[config.mk]
export PLATFORM = ihp-sg13g2
export DESIGN_NAME = multicycle_control_unit
export DESIGN_NICKNAME = d
export VERILOG_FILES = /design/src/rtl/mcu_pkg.sv /design/src/rtl/mcu_wait_timer.sv /design/src/rtl/multicycle_control_unit.sv
export SDC_FILE = /design/constraint.sdc
export NUM_CORES = 1
export LEC_CHECK = 0
export ABC_CLOCK_PERIOD_IN_PS = 1400
export BUFFER_PORTS_ARGS = -buffer_cell sg13g2_buf_2
export CORE_AREA = 18 18 81 84
export DETAILED_ROUTE_END_ITERATION = 6
export DIE_AREA = 0 0 99 102
export MAX_ROUTING_LAYER = Metal4
export PLACE_DENSITY = 0.77
export SKIP_CTS_REPAIR_TIMING = 1
export SLEW_MARGIN = 20
export SYNTH_ARGS = -nofsm -noshare
export SYNTH_HDL_FRONTEND = slang
export SYNTH_SLANG_ARGS = --single-unit
[constraint.sdc]
create_clock -name clk -period 1.4 [get_ports clk]
set_clock_uncertainty 0.05 [all_clocks]
set_input_delay 0.35 -clock clk [delete_from_list [all_inputs] [get_ports clk]]
set_output_delay 0.35 -clock clk [all_outputs]
set_load 0.03 [all_outputs]
[src/rtl/mcu_pkg.sv]
`default_nettype none
// ============================================================================
//  Module      : mcu_pkg
//  Description : Shared constants for the multi-cycle MIPS control unit:
//                opcode/funct codes, ALUOp codes, datapath mux selects and
//                the FSM state enumeration (encodings are externally visible
//                through state_dbg and must not change).
//  Revision    : 1.0  initial release
// ============================================================================
package mcu_pkg;

    // Instruction opcodes (IR[31:26])
    localparam logic [5:0] c_OP_RTYPE = 6'b000000;
    localparam logic [5:0] c_OP_J     = 6'b000010;
    localparam logic [5:0] c_OP_JAL   = 6'b000011;
    localparam logic [5:0] c_OP_BEQ   = 6'b000100;
    localparam logic [5:0] c_OP_ADDI  = 6'b001000;
    localparam logic [5:0] c_OP_ANDI  = 6'b001100;
    localparam logic [5:0] c_OP_LW    = 6'b100011;
    localparam logic [5:0] c_OP_SW    = 6'b101011;

    // funct field (IR[5:0]) of an R-type jr
    localparam logic [5:0] c_FUNCT_JR = 6'b001000;

    // ALUOp codes
    localparam logic [2:0] c_ALU_ADD   = 3'b000;
    localparam logic [2:0] c_ALU_SUB   = 3'b001;
    localparam logic [2:0] c_ALU_FUNCT = 3'b010;
    localparam logic [2:0] c_ALU_AND   = 3'b100;
    localparam logic [2:0] c_ALU_ADDI  = 3'b101;

    // ALUSrcB selects
    localparam logic [1:0] c_SRCB_RT    = 2'b00;
    localparam logic [1:0] c_SRCB_FOUR  = 2'b01;
    localparam logic [1:0] c_SRCB_IMM   = 2'b10;
    localparam logic [1:0] c_SRCB_IMMSH = 2'b11;

    // PCSource selects
    localparam logic [1:0] c_PCSRC_ALU    = 2'b00;
    localparam logic [1:0] c_PCSRC_ALUOUT = 2'b01;
    localparam logic [1:0] c_PCSRC_JUMP   = 2'b10;
    localparam logic [1:0] c_PCSRC_RS     = 2'b11;

    // MemToReg selects
    localparam logic [1:0] c_M2R_ALUOUT = 2'b00;
    localparam logic [1:0] c_M2R_MDR    = 2'b01;
    localparam logic [1:0] c_M2R_PC     = 2'b10;

    // RegDst selects
    localparam logic [1:0] c_DST_RT = 2'b00;
    localparam logic [1:0] c_DST_RD = 2'b01;
    localparam logic [1:0] c_DST_RA = 2'b10;

    typedef enum logic [3:0] {
        S_IDLE     = 4'd0,
        S_FETCH    = 4'd1,
        S_DECODE   = 4'd2,
        S_EXEC_R   = 4'd3,
        S_WB_R     = 4'd4,
        S_EXEC_I   = 4'd5,
        S_WB_I     = 4'd6,
        S_MEM_ADDR = 4'd7,
        S_MEM_RD   = 4'd8,
        S_MEM_WB   = 4'd9,
        S_MEM_WR   = 4'd10,
        S_BRANCH   = 4'd11,
        S_JUMP     = 4'd12,
        S_JAL      = 4'd13,
        S_JR       = 4'd14,
        S_HALT     = 4'd15
    } state_t;

    // States that stall on the memory handshake and are watchdog-guarded
    function automatic logic isWaitState(input state_t s);
        return (s == S_FETCH) || (s == S_MEM_RD) || (s == S_MEM_WR);
    endfunction

endpackage
`default_nettype wire

[src/rtl/mcu_wait_timer.sv]
`default_nettype none
// ============================================================================
//  Module      : mcu_wait_timer
//  Description : Watchdog counter for memory waits. Counts stalled cycles;
//                expired flags that the current stalled cycle is the
//                MAX_WAIT-th one, so a missing mem_ready now is a timeout.
//  Ports       : clk, rst (async, active-high)
//                clear   - zero the count (state change)
//                enable  - count one more stalled cycle
//                expired - count has reached MAX_WAIT-1
//  Revision    : 1.0  initial release
// ============================================================================
module mcu_wait_timer #(
    parameter int MAX_WAIT = 15
) (
    input  logic clk,
    input  logic rst,
    input  logic clear,
    input  logic enable,
    output logic expired
);

    localparam int CNT_W = (MAX_WAIT < 2) ? 1 : $clog2(MAX_WAIT + 1);

    logic [CNT_W-1:0] r_count;

    assign expired = (r_count == CNT_W'(MAX_WAIT - 1));

    always_ff @(posedge clk or posedge rst) begin
        if (rst) begin
            r_count <= '0;
        end else if (clear) begin
            r_count <= '0;
        end else if (enable && !expired) begin
            r_count <= r_count + CNT_W'(1);
        end
    end

endmodule
`default_nettype wire

[src/rtl/multicycle_control_unit.sv]
`default_nettype none
// ============================================================================
//  Module      : multicycle_control_unit
//  Description : Moore FSM control unit for the multi-cycle MIPS datapath.
//                Sequences FETCH/DECODE/EXECUTE/MEMORY/WRITEBACK, stalls on
//                mem_ready and traps memory waits longer than MAX_WAIT into
//                an absorbing HALT with a sticky bus_error.
//  Build macro : ILLEGAL_TRAP_EN - adds illegal_op output; undefined opcodes
//                halt instead of executing as nop.
//  Ports       : clk, rst (async, active-high); opcode, funct, mem_ready in;
//                datapath strobes/selects, bus_error, state_dbg out.
//  Revision    : 1.0  initial release
// ============================================================================
module multicycle_control_unit
    import mcu_pkg::*;
#(
    parameter int OP_W     = 6,
    parameter int FUNCT_W  = 6,
    parameter int ALUOP_W  = 3,
    parameter int MAX_WAIT = 15
) (
    input  logic               clk,
    input  logic               rst,
    input  logic [OP_W-1:0]    opcode,
    input  logic [FUNCT_W-1:0] funct,
    input  logic               mem_ready,
    output logic               PCWrite,
    output logic               PCWriteCond,
    output logic               IorD,
    output logic               MemRead,
    output logic               MemWrite,
    output logic               IRWrite,
    output logic [1:0]         MemToReg,
    output logic [1:0]         RegDst,
    output logic               RegWrite,
    output logic               ALUSrcA,
    output logic [1:0]         ALUSrcB,
    output logic [ALUOP_W-1:0] ALUOp,
    output logic [1:0]         PCSource,
    output logic               bus_error,
    output logic [3:0]         state_dbg
`ifdef ILLEGAL_TRAP_EN
    ,
    output logic               illegal_op
`endif
);

    state_t     r_state;
    state_t     w_nextState;
    logic       r_busError;
    logic       w_setBusErr;
    logic       w_expired;
    logic       w_waitState;
    logic [5:0] w_op;
    logic [5:0] w_funct;
    logic [2:0] w_aluOp;

    assign w_op        = 6'(opcode);
    assign w_funct     = 6'(funct);
    assign w_waitState = isWaitState(r_state);

    // Any state change restarts the watchdog, so each wait is timed alone.
    mcu_wait_timer #(
        .MAX_WAIT (MAX_WAIT)
    ) u_waitTimer (
        .clk     (clk),
        .rst     (rst),
        .clear   (w_nextState != r_state),
        .enable  (w_waitState && !mem_ready),
        .expired (w_expired)
    );

`ifdef ILLEGAL_TRAP_EN
    logic r_illegalOp;
    logic w_setIllegal;
    assign illegal_op = r_illegalOp;
`endif

    always_ff @(posedge clk or posedge rst) begin
        if (rst) begin
            r_state    <= S_IDLE;
            r_busError <= 1'b0;
`ifdef ILLEGAL_TRAP_EN
            r_illegalOp <= 1'b0;
`endif
        end else begin
            r_state <= w_nextState;
            if (w_setBusErr) r_busError <= 1'b1;
`ifdef ILLEGAL_TRAP_EN
            if (w_setIllegal) r_illegalOp <= 1'b1;
`endif
        end
    end

    always_comb begin
        w_nextState = r_state;
        w_setBusErr = 1'b0;
`ifdef ILLEGAL_TRAP_EN
        w_setIllegal = 1'b0;
`endif
        PCWrite     = 1'b0;
        PCWriteCond = 1'b0;
        IorD        = 1'b0;
        MemRead     = 1'b0;
        MemWrite    = 1'b0;
        IRWrite     = 1'b0;
        MemToReg    = c_M2R_ALUOUT;
        RegDst      = c_DST_RT;
        RegWrite    = 1'b0;
        ALUSrcA     = 1'b0;
        ALUSrcB     = c_SRCB_RT;
        w_aluOp     = c_ALU_ADD;
        PCSource    = c_PCSRC_ALU;

        case (r_state)
            S_IDLE: w_nextState = S_FETCH;

            S_FETCH: begin
                MemRead = 1'b1;
                ALUSrcB = c_SRCB_FOUR;
                IRWrite = mem_ready;
                PCWrite = mem_ready;
                if (mem_ready) begin
                    w_nextState = S_DECODE;
                end else if (w_expired) begin
                    w_nextState = S_HALT;
                    w_setBusErr = 1'b1;
                end
            end

            S_DECODE: begin
                // Speculative branch target: PC + (imm << 2)
                ALUSrcB = c_SRCB_IMMSH;
                case (w_op)
                    c_OP_RTYPE: w_nextState = (w_funct == c_FUNCT_JR) ? S_JR : S_EXEC_R;
                    c_OP_ADDI,
                    c_OP_ANDI:  w_nextState = S_EXEC_I;
                    c_OP_LW,
                    c_OP_SW:    w_nextState = S_MEM_ADDR;
                    c_OP_BEQ:   w_nextState = S_BRANCH;
                    c_OP_J:     w_nextState = S_JUMP;
                    c_OP_JAL:   w_nextState = S_JAL;
                    default: begin
`ifdef ILLEGAL_TRAP_EN
                        w_nextState  = S_HALT;
                        w_setIllegal = 1'b1;
`else
                        w_nextState  = S_FETCH;
`endif
                    end
                endcase
            end

            S_EXEC_R: begin
                ALUSrcA     = 1'b1;
                w_aluOp     = c_ALU_FUNCT;
                w_nextState = S_WB_R;
            end

            S_WB_R: begin
                RegDst      = c_DST_RD;
                RegWrite    = 1'b1;
                w_nextState = S_FETCH;
            end

            S_EXEC_I: begin
                ALUSrcA     = 1'b1;
                ALUSrcB     = c_SRCB_IMM;
                w_aluOp     = (w_op == c_OP_ANDI) ? c_ALU_AND : c_ALU_ADDI;
                w_nextState = S_WB_I;
            end

            S_WB_I: begin
                RegWrite    = 1'b1;
                w_nextState = S_FETCH;
            end

            S_MEM_ADDR: begin
                ALUSrcA     = 1'b1;
                ALUSrcB     = c_SRCB_IMM;
                w_nextState = (w_op == c_OP_SW) ? S_MEM_WR : S_MEM_RD;
            end

            S_MEM_RD: begin
                MemRead = 1'b1;
                IorD    = 1'b1;
                if (mem_ready) begin
                    w_nextState = S_MEM_WB;
                end else if (w_expired) begin
                    w_nextState = S_HALT;
                    w_setBusErr = 1'b1;
                end
            end

            S_MEM_WB: begin
                MemToReg    = c_M2R_MDR;
                RegWrite    = 1'b1;
                w_nextState = S_FETCH;
            end

            S_MEM_WR: begin
                MemWrite = 1'b1;
                IorD     = 1'b1;
                if (mem_ready) begin
                    w_nextState = S_FETCH;
                end else if (w_expired) begin
                    w_nextState = S_HALT;
                    w_setBusErr = 1'b1;
                end
            end

            S_BRANCH: begin
                ALUSrcA     = 1'b1;
                w_aluOp     = c_ALU_SUB;
                PCWriteCond = 1'b1;
                PCSource    = c_PCSRC_ALUOUT;
                w_nextState = S_FETCH;
            end

            S_JUMP: begin
                PCWrite     = 1'b1;
                PCSource    = c_PCSRC_JUMP;
                w_nextState = S_FETCH;
            end

            S_JAL: begin
                PCWrite     = 1'b1;
                PCSource    = c_PCSRC_JUMP;
                RegDst      = c_DST_RA;
                MemToReg    = c_M2R_PC;
                RegWrite    = 1'b1;
                w_nextState = S_FETCH;
            end

            S_JR: begin
                PCWrite     = 1'b1;
                PCSource    = c_PCSRC_RS;
                w_nextState = S_FETCH;
            end

            S_HALT: w_nextState = S_HALT;

            default: w_nextState = S_HALT;
        endcase
    end

    assign ALUOp     = ALUOP_W'(w_aluOp);
    assign bus_error = r_busError;
    assign state_dbg = r_state;

endmodule
`default_nettype wire

==> flow_summary.json, run 1 <==
{
  "cp-endpoint": "PCWrite",
  "drive_gt1_share_pct": 34.0,
  "nNetsFinal": 225,
  "cts.sinks": 9,
  "crit_fanout": 5,
  "p_per_area_nw_per_um2": 716,
  "hp-class": "reg -> reg",
  "r2r_slack_ns": 0.14,
  "post-route-min-period_ns": 1.37,
  "ys_ff_latch": 9,
  "drt-total-wl_um": 4450,
  "endpoint_kind": "primary output",
  "grtUsageTotal_pct": 8.34,
  "synthToLayoutAreaGrowth_pct": 30.7,
  "io_pins": 39,
  "path_class": "in -> out",
  "rows": 17,
  "avgSynthCellArea_um2": 12.5,
  "crit_chain": "buf_2 -> buf_1 -> inv_1 -> nor4_2 -> or2_1 -> buf_2",
  "drt-pass1-iter-count": 4,
  "cts_buffer_depth": 2,
  "clock_latency_ns": 0.16,
  "grt_first_pass_wirelength_um": 7090,
  "rsz0062_at_grt": "true",
  "drt-initial-drc-count": 118,
  "antenna_found_initial": 0,
  "place_hpwl_um": 3750,
  "slew_headroom_pct": 91.8,
  "outcome": "completed",
  "metal2_length_um": 2510,
  "start_kind": "input port",
  "drv_fanout": 0,
  "worst_path_largest_cell_delay_ns": 0.17,
  "fillCellCount": 235,
  "cap_violations": 0,
  "finalSetupViolations": 0,
  "period_share_pct": 98.1,
  "grt_max_degree": 9,
  "critPathMostFrequentCell": "buf_2",
  "drcViolationCount": 0,
  "ys_seq_area_share_pct": 24.8,
  "ctsHtreeMaxLevel": 1,
  "ys.flop_type": "dfrbpq_1",
  "port-buffer-count": 38,
  "taps": 0,
  "synth_cell_types": 31,
  "viasPerCell": 5.79,
  "critPathLaunch": "mem_ready",
  "yosysWarnings": 1,
  "syn-instance-count": 142,
  "cts_buffers": 3,
  "overflow": 0,
  "synth_area_um2": 1770,
  "die_area_um2": 10100,
  "setup_ws_ns": 0.0271,
  "fp.dieH_um": 102,
  "crit_required_ns": 1.00,
  "grt_pass1_vias": 1184,
  "initial_core_util_pct": 44.3,
  "cts_root_buf": "buf_2",
  "antenna-diode-count": 0,
  "r2r_cells": 9,
  "p_leak_uw": 0.117,
  "clkTransAtPathRegs_ns": 0.05,
  "reg2reg_from": "state_dbg[3]",
  "worstReg2RegEnd": "u_waitTimer.r_count[0]",
  "finish.utilization_pct": 57.8,
  "power_uw": 1660,
  "cp_data_arrival_time_ns": 0.97,
  "core_area_um2": 4010,
  "cts_tree": "built",
  "max_slew.worst_pin.slew_ns": 0.207,
  "ant_nets": 0,
  "ir_drop_uv": 5710,
  "drv_slew": 0,
  "wl_metal4_um": 146,
  "hold_viol": 0,
  "wl_per_cell_um": 21.3,
  "route.metal3.wl_um": 1790,
  "die_w_um": 99,
  "vias": 1210,
  "pre_cts_ws_ns": -0.0412,
  "fmax_mhz": 728,
  "critPathSlowestCell": "nor4_2",
  "gp_congestion": 0.694,
  "synthesis.nets": 157,
  "hold-worst-slack_ns": 0.241
}
kinds of logic after synthesis:
logic type	share of synthesized area (%)
buffers and inverters	11.4
and+or+nand+nor	41.4
AOI/OAI and AO/OA	17.5
xor gates and xnor gates	4.91
DFF	24.8
flip-flops by register name (all words and copies together) (netlist names):
name                 count
bus_error                1
u_waitTimer.r_count      4
state_dbg                4
cells in the final DEF (no fill, tap or decap), types with 5 or more instances in the layout:
| cell type | Yosys | routed |
|---|---|---|
| and2_1 | 5 | 5 |
| o21ai_1 | 19 | 19 |
| nand2b_1 | 9 | 7 |
| a21oi_1 | 6 | 6 |
| dfrbpq_1 | 9 | 5 |
| nand2_1 | 8 | 6 |
| buf_1 | 4 | 26 |
| or2_1 | 5 | 5 |
| nor3_1 | 9 | 8 |
| nor2_1 | 16 | 15 |
| buf_2 | 0 | 48 |
| nand3_1 | 6 | 6 |
| inv_1 | 8 | 9 |
worst max-delay path: cells and delay by family:
family / cells / cell delay, ns
buf+inv: 4 / 0.32
simple gates: 2 / 0.29
power breakdown:
part	total, uW	switching (uW)	internal (uW)
clock network	98.7	54.0	44.6
logic	1050	631	422
registers	509	70.7	438
layout make-up:
type | instances | area [um^2] | area share [%]
timing repair buffer | 72 | 611 | 26.4
inverter | 9 | 54.4 | 2.35
clock inverter | 1 | 5.44 | 0.235
multi-input combinational | 115 | 1170 | 50.5
clock buffer | 3 | 27.2 | 1.17
sequential | 9 | 448 | 19.3
layer usage:
layer	part of all wire, %	up-vias	track usage, %
Metal5	0	-	-
Metal2	56	544	15.8
Metal4	3.3	0	0.0470
Metal3	40	45	8.99
Metal1	-	621	-
through the flow:
stage	setup TNS (ns)	cell area, um^2	cells
final	0	2320	209
after global routing	-0.0313	2320	209
after CTS	-0.136	2210	201
after detailed placement	-0.100	2180	197
after global placement	-0.00289	2180	197
after floorplan	-0.142	1790	142
synth_stat cells, types with 2 or more instances:
library cell | count | share of area [%]
nor3_1 | 9 | 4.6
nor2_1 | 16 | 6.5
buf_1 | 4 | 1.6
and2_1 | 5 | 2.6
nor2_2 | 2 | 1.2
or2_1 | 5 | 2.6
nand2b_1 | 9 | 4.6
nand2_1 | 8 | 3.3
nand3_1 | 6 | 3.1
xor2_1 | 4 | 3.3
xnor2_1 | 2 | 1.6
a21o_1 | 4 | 2.9
a21oi_1 | 6 | 3.1
inv_1 | 8 | 2.5
dfrbpq_1 | 9 | 25
nor2b_1 | 3 | 1.5
and3_1 | 2 | 1.4
buf_8 | 5 | 6.6
o21ai_1 | 19 | 9.7
nor4_2 | 3 | 3.7
a22oi_1 | 3 | 1.8
how the worst min path moves through the flow:
stage	startpoint	endpoint	cells after the start	slack (ns)
after floorplan	u_waitTimer.r_count[0]	u_waitTimer.r_count[0]	2	0.26
after global placement	bus_error	bus_error	2	0.22
after detailed placement	bus_error	bus_error	2	0.23
after CTS	bus_error	bus_error	2	0.25
after global routing	bus_error	bus_error	2	0.27
final	bus_error	bus_error	2	0.24
Note: power is estimated with default switching activity, not from simulation.
==> inputs of run 2 (changes only) <==
--- a/config.mk
+++ b/config.mk
@@ -5,13 +5,13 @@
 export SDC_FILE = /design/constraint.sdc
 export NUM_CORES = 1
 export LEC_CHECK = 0
-export ABC_CLOCK_PERIOD_IN_PS = 1400
+export ABC_CLOCK_PERIOD_IN_PS = 1100
 export BUFFER_PORTS_ARGS = -buffer_cell sg13g2_buf_2
 export CORE_AREA = 18 18 81 84
 export DETAILED_ROUTE_END_ITERATION = 6
 export DIE_AREA = 0 0 99 102
 export MAX_ROUTING_LAYER = Metal4
-export PLACE_DENSITY = 0.77
+export PLACE_DENSITY = 0.8
 export SKIP_CTS_REPAIR_TIMING = 1
 export SLEW_MARGIN = 20
 export SYNTH_ARGS = -nofsm -noshare
==> constraint.sdc (replaced) <==
create_clock -name clk -period 1.1 [get_ports clk]
set_clock_uncertainty 0.05 [all_clocks]
set_input_delay 0.275 -clock clk [delete_from_list [all_inputs] [get_ports clk]]
set_output_delay 0.275 -clock clk [all_outputs]
set_load 0.03 [all_outputs]
==> run 2 against run 1 <==
  * The run now ends with setup timing unresolved
  * Routed wire length is 39% higher
  * Cell area is 32% higher
  * Critical path type is now reg -> out
  * Critical endpoint unchanged
  * Cell count is 19% higher
  * Register-to-register slack worse by 0.32 ns
  * Largest cell class is now buffers
==> flow_summary.json, run 2 (synthesized netlist as in run 1, its figures left out) <==
{
  "cts_tree": "built",
  "antenna-diode-count": 0,
  "ant_nets": 0,
  "crit_fanout": 5,
  "overflow": 0,
  "io_pins": 39,
  "cap_violations": 0,
  "cts_root_buf": "buf_2",
  "rsz0062_at_grt": "true",
  "wl_metal4_um": 735,
  "fin_cells": 249,
  "ctsHtreeMaxLevel": 1,
  "ir_drop_uv": 12700,
  "start_kind": "register",
  "hp-class": "reg -> reg",
  "top_layer": "Metal4",
  "final_cell_mix": "buf_1, buf_2, o21ai_1, buf_8",
  "die_w_um": 99,
  "comb_power_share_pct": 72.6,
  "taps": 0,
  "slew_headroom_pct": 90.9,
  "p_switching_uw": 1180,
  "drt-initial-drc-count": 181,
  "power.share.switching_pct": 42.5,
  "drv_slew": 0,
  "p_leak_uw": 0.0901,
  "grt_max_degree": 9,
  "nNetsFinal": 265,
  "grtUsageTotal_pct": 9.85,
  "clock_latency_ns": 0.17,
  "initial_core_util_pct": 44.3,
  "drive_gt1_share_pct": 42.6,
  "crit_required_ns": 0.77,
  "cts.sinks": 9,
  "r2r_slack_ns": -0.18,
  "dp_cells": 230,
  "place_hpwl_um": 4150,
  "clkTransAtPathRegs_ns": 0.07,
  "grt_first_pass_wirelength_um": 8140,
  "drv_fanout": 0,
  "pre_cts_ws_ns": -0.255,
  "core_area_um2": 4010,
  "drcViolationCount": 0,
  "max_slew.worst_pin.slew_ns": 0.228,
  "rows": 17,
  "vias": 1486,
  "viasPerCell": 5.97,
  "hold_depth": 2,
  "post-route-min-period_ns": 1.33,
  "cts_buffer_depth": 2,
  "die_area_um2": 10100,
  "gp_congestion": 0.614,
  "power_uw": 2790,
  "fmax_mhz": 754,
  "cts_buffers": 3,
  "r2r_cells": 9,
  "wl_per_cell_um": 24.9,
  "fp.dieH_um": 102,
  "layout_commonest_cell": "buf_1",
  "drt-total-wl_um": 6190,
  "synthToLayoutAreaGrowth_pct": 72.8,
  "p_seq_share_pct": 22.3,
  "antenna_found_initial": 0,
  "p_int_uw": 1600,
  "grt_pass1_vias": 1243,
  "route.metal3.wl_um": 1960,
  "cp_data_arrival_time_ns": 1.00,
  "outcome": "finished with violations",
  "endpoint_kind": "primary output",
  "tns_ns": -3.35,
  "p_clk_share_pct": 5.0,
  "finish.utilization_pct": 76.5,
  "setup_ws_ns": -0.226,
  "finalSetupViolations": 24,
  "metal2_length_um": 3500,
  "path_class": "reg -> out",
  "port-buffer-count": 38,
  "hold_viol": 0,
  "violations": "setup timing",
  "drt-pass1-iter-count": 4,
  "period_share_pct": 121,
  "p_per_area_nw_per_um2": 910
}
-- run 2: cell types whose count changed in the layout (fill, tap and decap cells not counted), sizes merged --
| cell | previous run | this run |
|---|---|---|
| buf | 75 | 115 |
-- run 2: final cells by class --
cell class | instances | area (um^2)
Sequential cell | 9 | 452
Timing Repair Buffer | 112 | 1280
Multi-Input combinational cell | 115 | 1240
Fill cell | 179 | 943
Inverter | 9 | 67.1
Clock inverter | 1 | 5.44
Clock buffer | 3 | 27.2
-- run 2: critical path, stage by stage, from the launching register on --
cell and delay (ns):
dfrbpq_2 0.22, buf_8 0.09, nand2b_2 0.13, nor4_2 0.16
or2_2 0.15, buf_8 0.09
-- run 2: power by group through the flow --
stage                     Clock [uW]  Sequential [uW]  Combinational [uW]
after floorplan                    0              653                1000
after CTS                        137              613                1480
after global placement             0              618                1420
after detailed placement           0              621                1470
after global routing             159              631                2160
final                            140              623                2030
-- run 2: final timing paths --
check | startpoint | endpoint
worst max register to register | state_dbg[3] | u_waitTimer.r_count[0]
worst min register to register | bus_error | bus_error
worst min-delay path | bus_error | bus_error
worst max-delay path | state_dbg[1] | PCWrite
min in group asynchronous | rst | u_waitTimer.r_count[1]
max in group asynchronous | rst | state_dbg[1]
-- run 2: routing by layer --
metal,vias up,global-route usage [%]
Metal1,702,-
Metal2,670,21.4
Metal3,114,8.47
Metal4,0,0
Metal5,-,-
-- run 2: metrics by stage --
stage	cell area [um^2]	hold WS (ns)
final	3070	0.258
after global placement	2510	0.220
after global routing	3070	0.286
after CTS	2540	0.246
after floorplan	1850	0.259
after detailed placement	2510	0.228
==> inputs of run 3 (changes only) <==
--- a/config.mk
+++ b/config.mk
@@ -5,7 +5,7 @@
 export SDC_FILE = /design/constraint.sdc
 export NUM_CORES = 1
 export LEC_CHECK = 0
-export ABC_CLOCK_PERIOD_IN_PS = 1100
+export ABC_CLOCK_PERIOD_IN_PS = 1200
 export BUFFER_PORTS_ARGS = -buffer_cell sg13g2_buf_2
 export CORE_AREA = 18 18 81 84
 export DETAILED_ROUTE_END_ITERATION = 6
@@ -13,6 +13,7 @@
 export MAX_ROUTING_LAYER = Metal4
 export PLACE_DENSITY = 0.8
 export SKIP_CTS_REPAIR_TIMING = 1
+export SKIP_LAST_GASP = 1
 export SLEW_MARGIN = 20
 export SYNTH_ARGS = -nofsm -noshare
 export SYNTH_HDL_FRONTEND = slang
==> constraint.sdc (replaced) <==
create_clock -name clk -period 1.2 [get_ports clk]
set_clock_uncertainty 0.05 [all_clocks]
set_input_delay 0.3 -clock clk [delete_from_list [all_inputs] [get_ports clk]]
set_output_delay 0.3 -clock clk [all_outputs]
set_load 0.03 [all_outputs]
==> run 3 against run 2 <==
  * Critical path depth did not move
  * Non-clock buffer count fell by 15
  * Die area did not move
  * Critical endpoint unchanged
  * Via count fell by 5.9%
  * The run still ends with setup timing unresolved
==> flow_summary.json, run 3 (synthesized netlist as in run 1, its figures left out) <==
{
  "die_area_um2": 10100,
  "p_per_area_nw_per_um2": 830,
  "core_area_um2": 4010,
  "nNetsFinal": 250,
  "die_w_um": 99,
  "rsz0062_at_grt": "true",
  "fp.dieH_um": 102,
  "drt-total-wl_um": 5670,
  "outcome": "finished with violations",
  "synthToLayoutAreaGrowth_pct": 60.9,
  "wl_per_cell_um": 24.2,
  "endpoint_kind": "primary output",
  "start_kind": "register",
  "cap_violations": 0,
  "cts_root_buf": "buf_2",
  "layout_commonest_cell": "buf_1",
  "p_leak_uw": 0.0972,
  "initial_core_util_pct": 44.3,
  "ant_nets": 0,
  "antenna_found_initial": 0,
  "hold_depth": 2,
  "drv_slew": 0,
  "grt_max_degree": 9,
  "drt-initial-drc-count": 100,
  "post-route-min-period_ns": 1.37,
  "wl_metal4_um": 583,
  "crit_fanout": 5,
  "slew_headroom_pct": 92.2,
  "ctsHtreeMaxLevel": 1,
  "max_slew.worst_pin.slew_ns": 0.196,
  "reg2reg_from": "state_dbg[2]",
  "route.metal3.wl_um": 1850,
  "hold_viol": 0,
  "grt_first_pass_wirelength_um": 7700,
  "place_hpwl_um": 3970,
  "tns_ns": -1.56,
  "gp_congestion": 0.681,
  "power_uw": 2370,
  "metal2_length_um": 3230,
  "hold-worst-slack_ns": 0.268,
  "clock_latency_ns": 0.17,
  "hp-class": "reg -> reg",
  "drv_fanout": 0,
  "min_from": "bus_error",
  "cts_buffers": 3,
  "r2r_cells": 7,
  "finalSetupViolations": 21,
  "antenna-diode-count": 0,
  "grtUsageTotal_pct": 9.20,
  "drt-pass1-iter-count": 4,
  "port-buffer-count": 38,
  "viasPerCell": 5.98,
  "fillCellCount": 205,
  "period_share_pct": 114,
  "cts.sinks": 9,
  "worstReg2RegEnd": "u_waitTimer.r_count[0]",
  "io_pins": 39,
  "crit_required_ns": 0.85,
  "overflow": 0,
  "setup_ws_ns": -0.170,
  "ir_drop_uv": 10300,
  "grt_pass1_vias": 1234,
  "violations": "setup timing",
  "path_class": "reg -> out",
  "drcViolationCount": 0,
  "clkTransAtPathRegs_ns": 0.07,
  "vias": 1399,
  "drive_gt1_share_pct": 39.7,
  "holdPathEnd": "bus_error",
  "fmax_mhz": 730,
  "cp_data_arrival_time_ns": 1.02,
  "cts_buffer_depth": 2,
  "final_cell_mix": "buf_1, buf_2, o21ai_1, buf_8",
  "r2r_slack_ns": -0.09,
  "rows": 17,
  "cts_tree": "built",
  "taps": 0
}
[run 3: cell type report]
cell class	count	area, um^2	share of cell area [%]
inverter	9	59.9	2.10
timing repair buffer	97	1100	38.7
sequential	9	448	15.7
clock buffer	3	27.2	0.953
multi-input combinational	115	1210	42.4
clock inverter	1	5.44	0.191
[run 3: per-layer routing]
layer	GRT usage, %	vias up	part of all wire [%]
Metal4	0.329	0	10
Metal1	-	671	-
Metal3	8.03	96	33
Metal5	-	-	0
Metal2	19.6	632	57
[run 3: worst max-delay path by stage]
| stage | slack (ns) | to | start |
|---|---|---|---|
| 6_report | -0.17 | PCWrite | state_dbg[1] |
| 5_1_grt | -0.24 | PCWrite | state_dbg[1] |
| 4_1_cts | -0.19 | ALUSrcB[1] | state_dbg[1] |
| 3_5_place_dp | -0.19 | u_waitTimer.r_count[0] | opcode[5] |
| 3_3_place_gp | -0.12 | u_waitTimer.r_count[0] | opcode[1] |
| 2_1_floorplan | -0.10 | PCWrite | state_dbg[1] |
[run 3: metrics by stage]
stage / worst slack, ns / cell area (um^2) / std cells / utilization (%)
after floorplan: -0.101 / 1830 / 142 / -
after global placement: -0.119 / 2360 / 213 / 58.8
after detailed placement: -0.192 / 2360 / 213 / 58.8
after CTS: -0.193 / 2390 / 217 / 59.6
after global routing: -0.237 / 2860 / 234 / 71.2
final: -0.170 / 2860 / 234 / 71.2
[run 3: power breakdown]
part	switching (uW)	total [uW]	internal, uW
clock	76.6	129	52.5
combinational	882	1670	789
sequential	62.8	572	509
[run 3: critical path, cell delays in order, from the launching register on]
cell      delay [ns]
dfrbpq_2        0.22
buf_8           0.09
nand2b_2        0.12
nor4_2          0.19
or2_2           0.15
buf_8           0.08
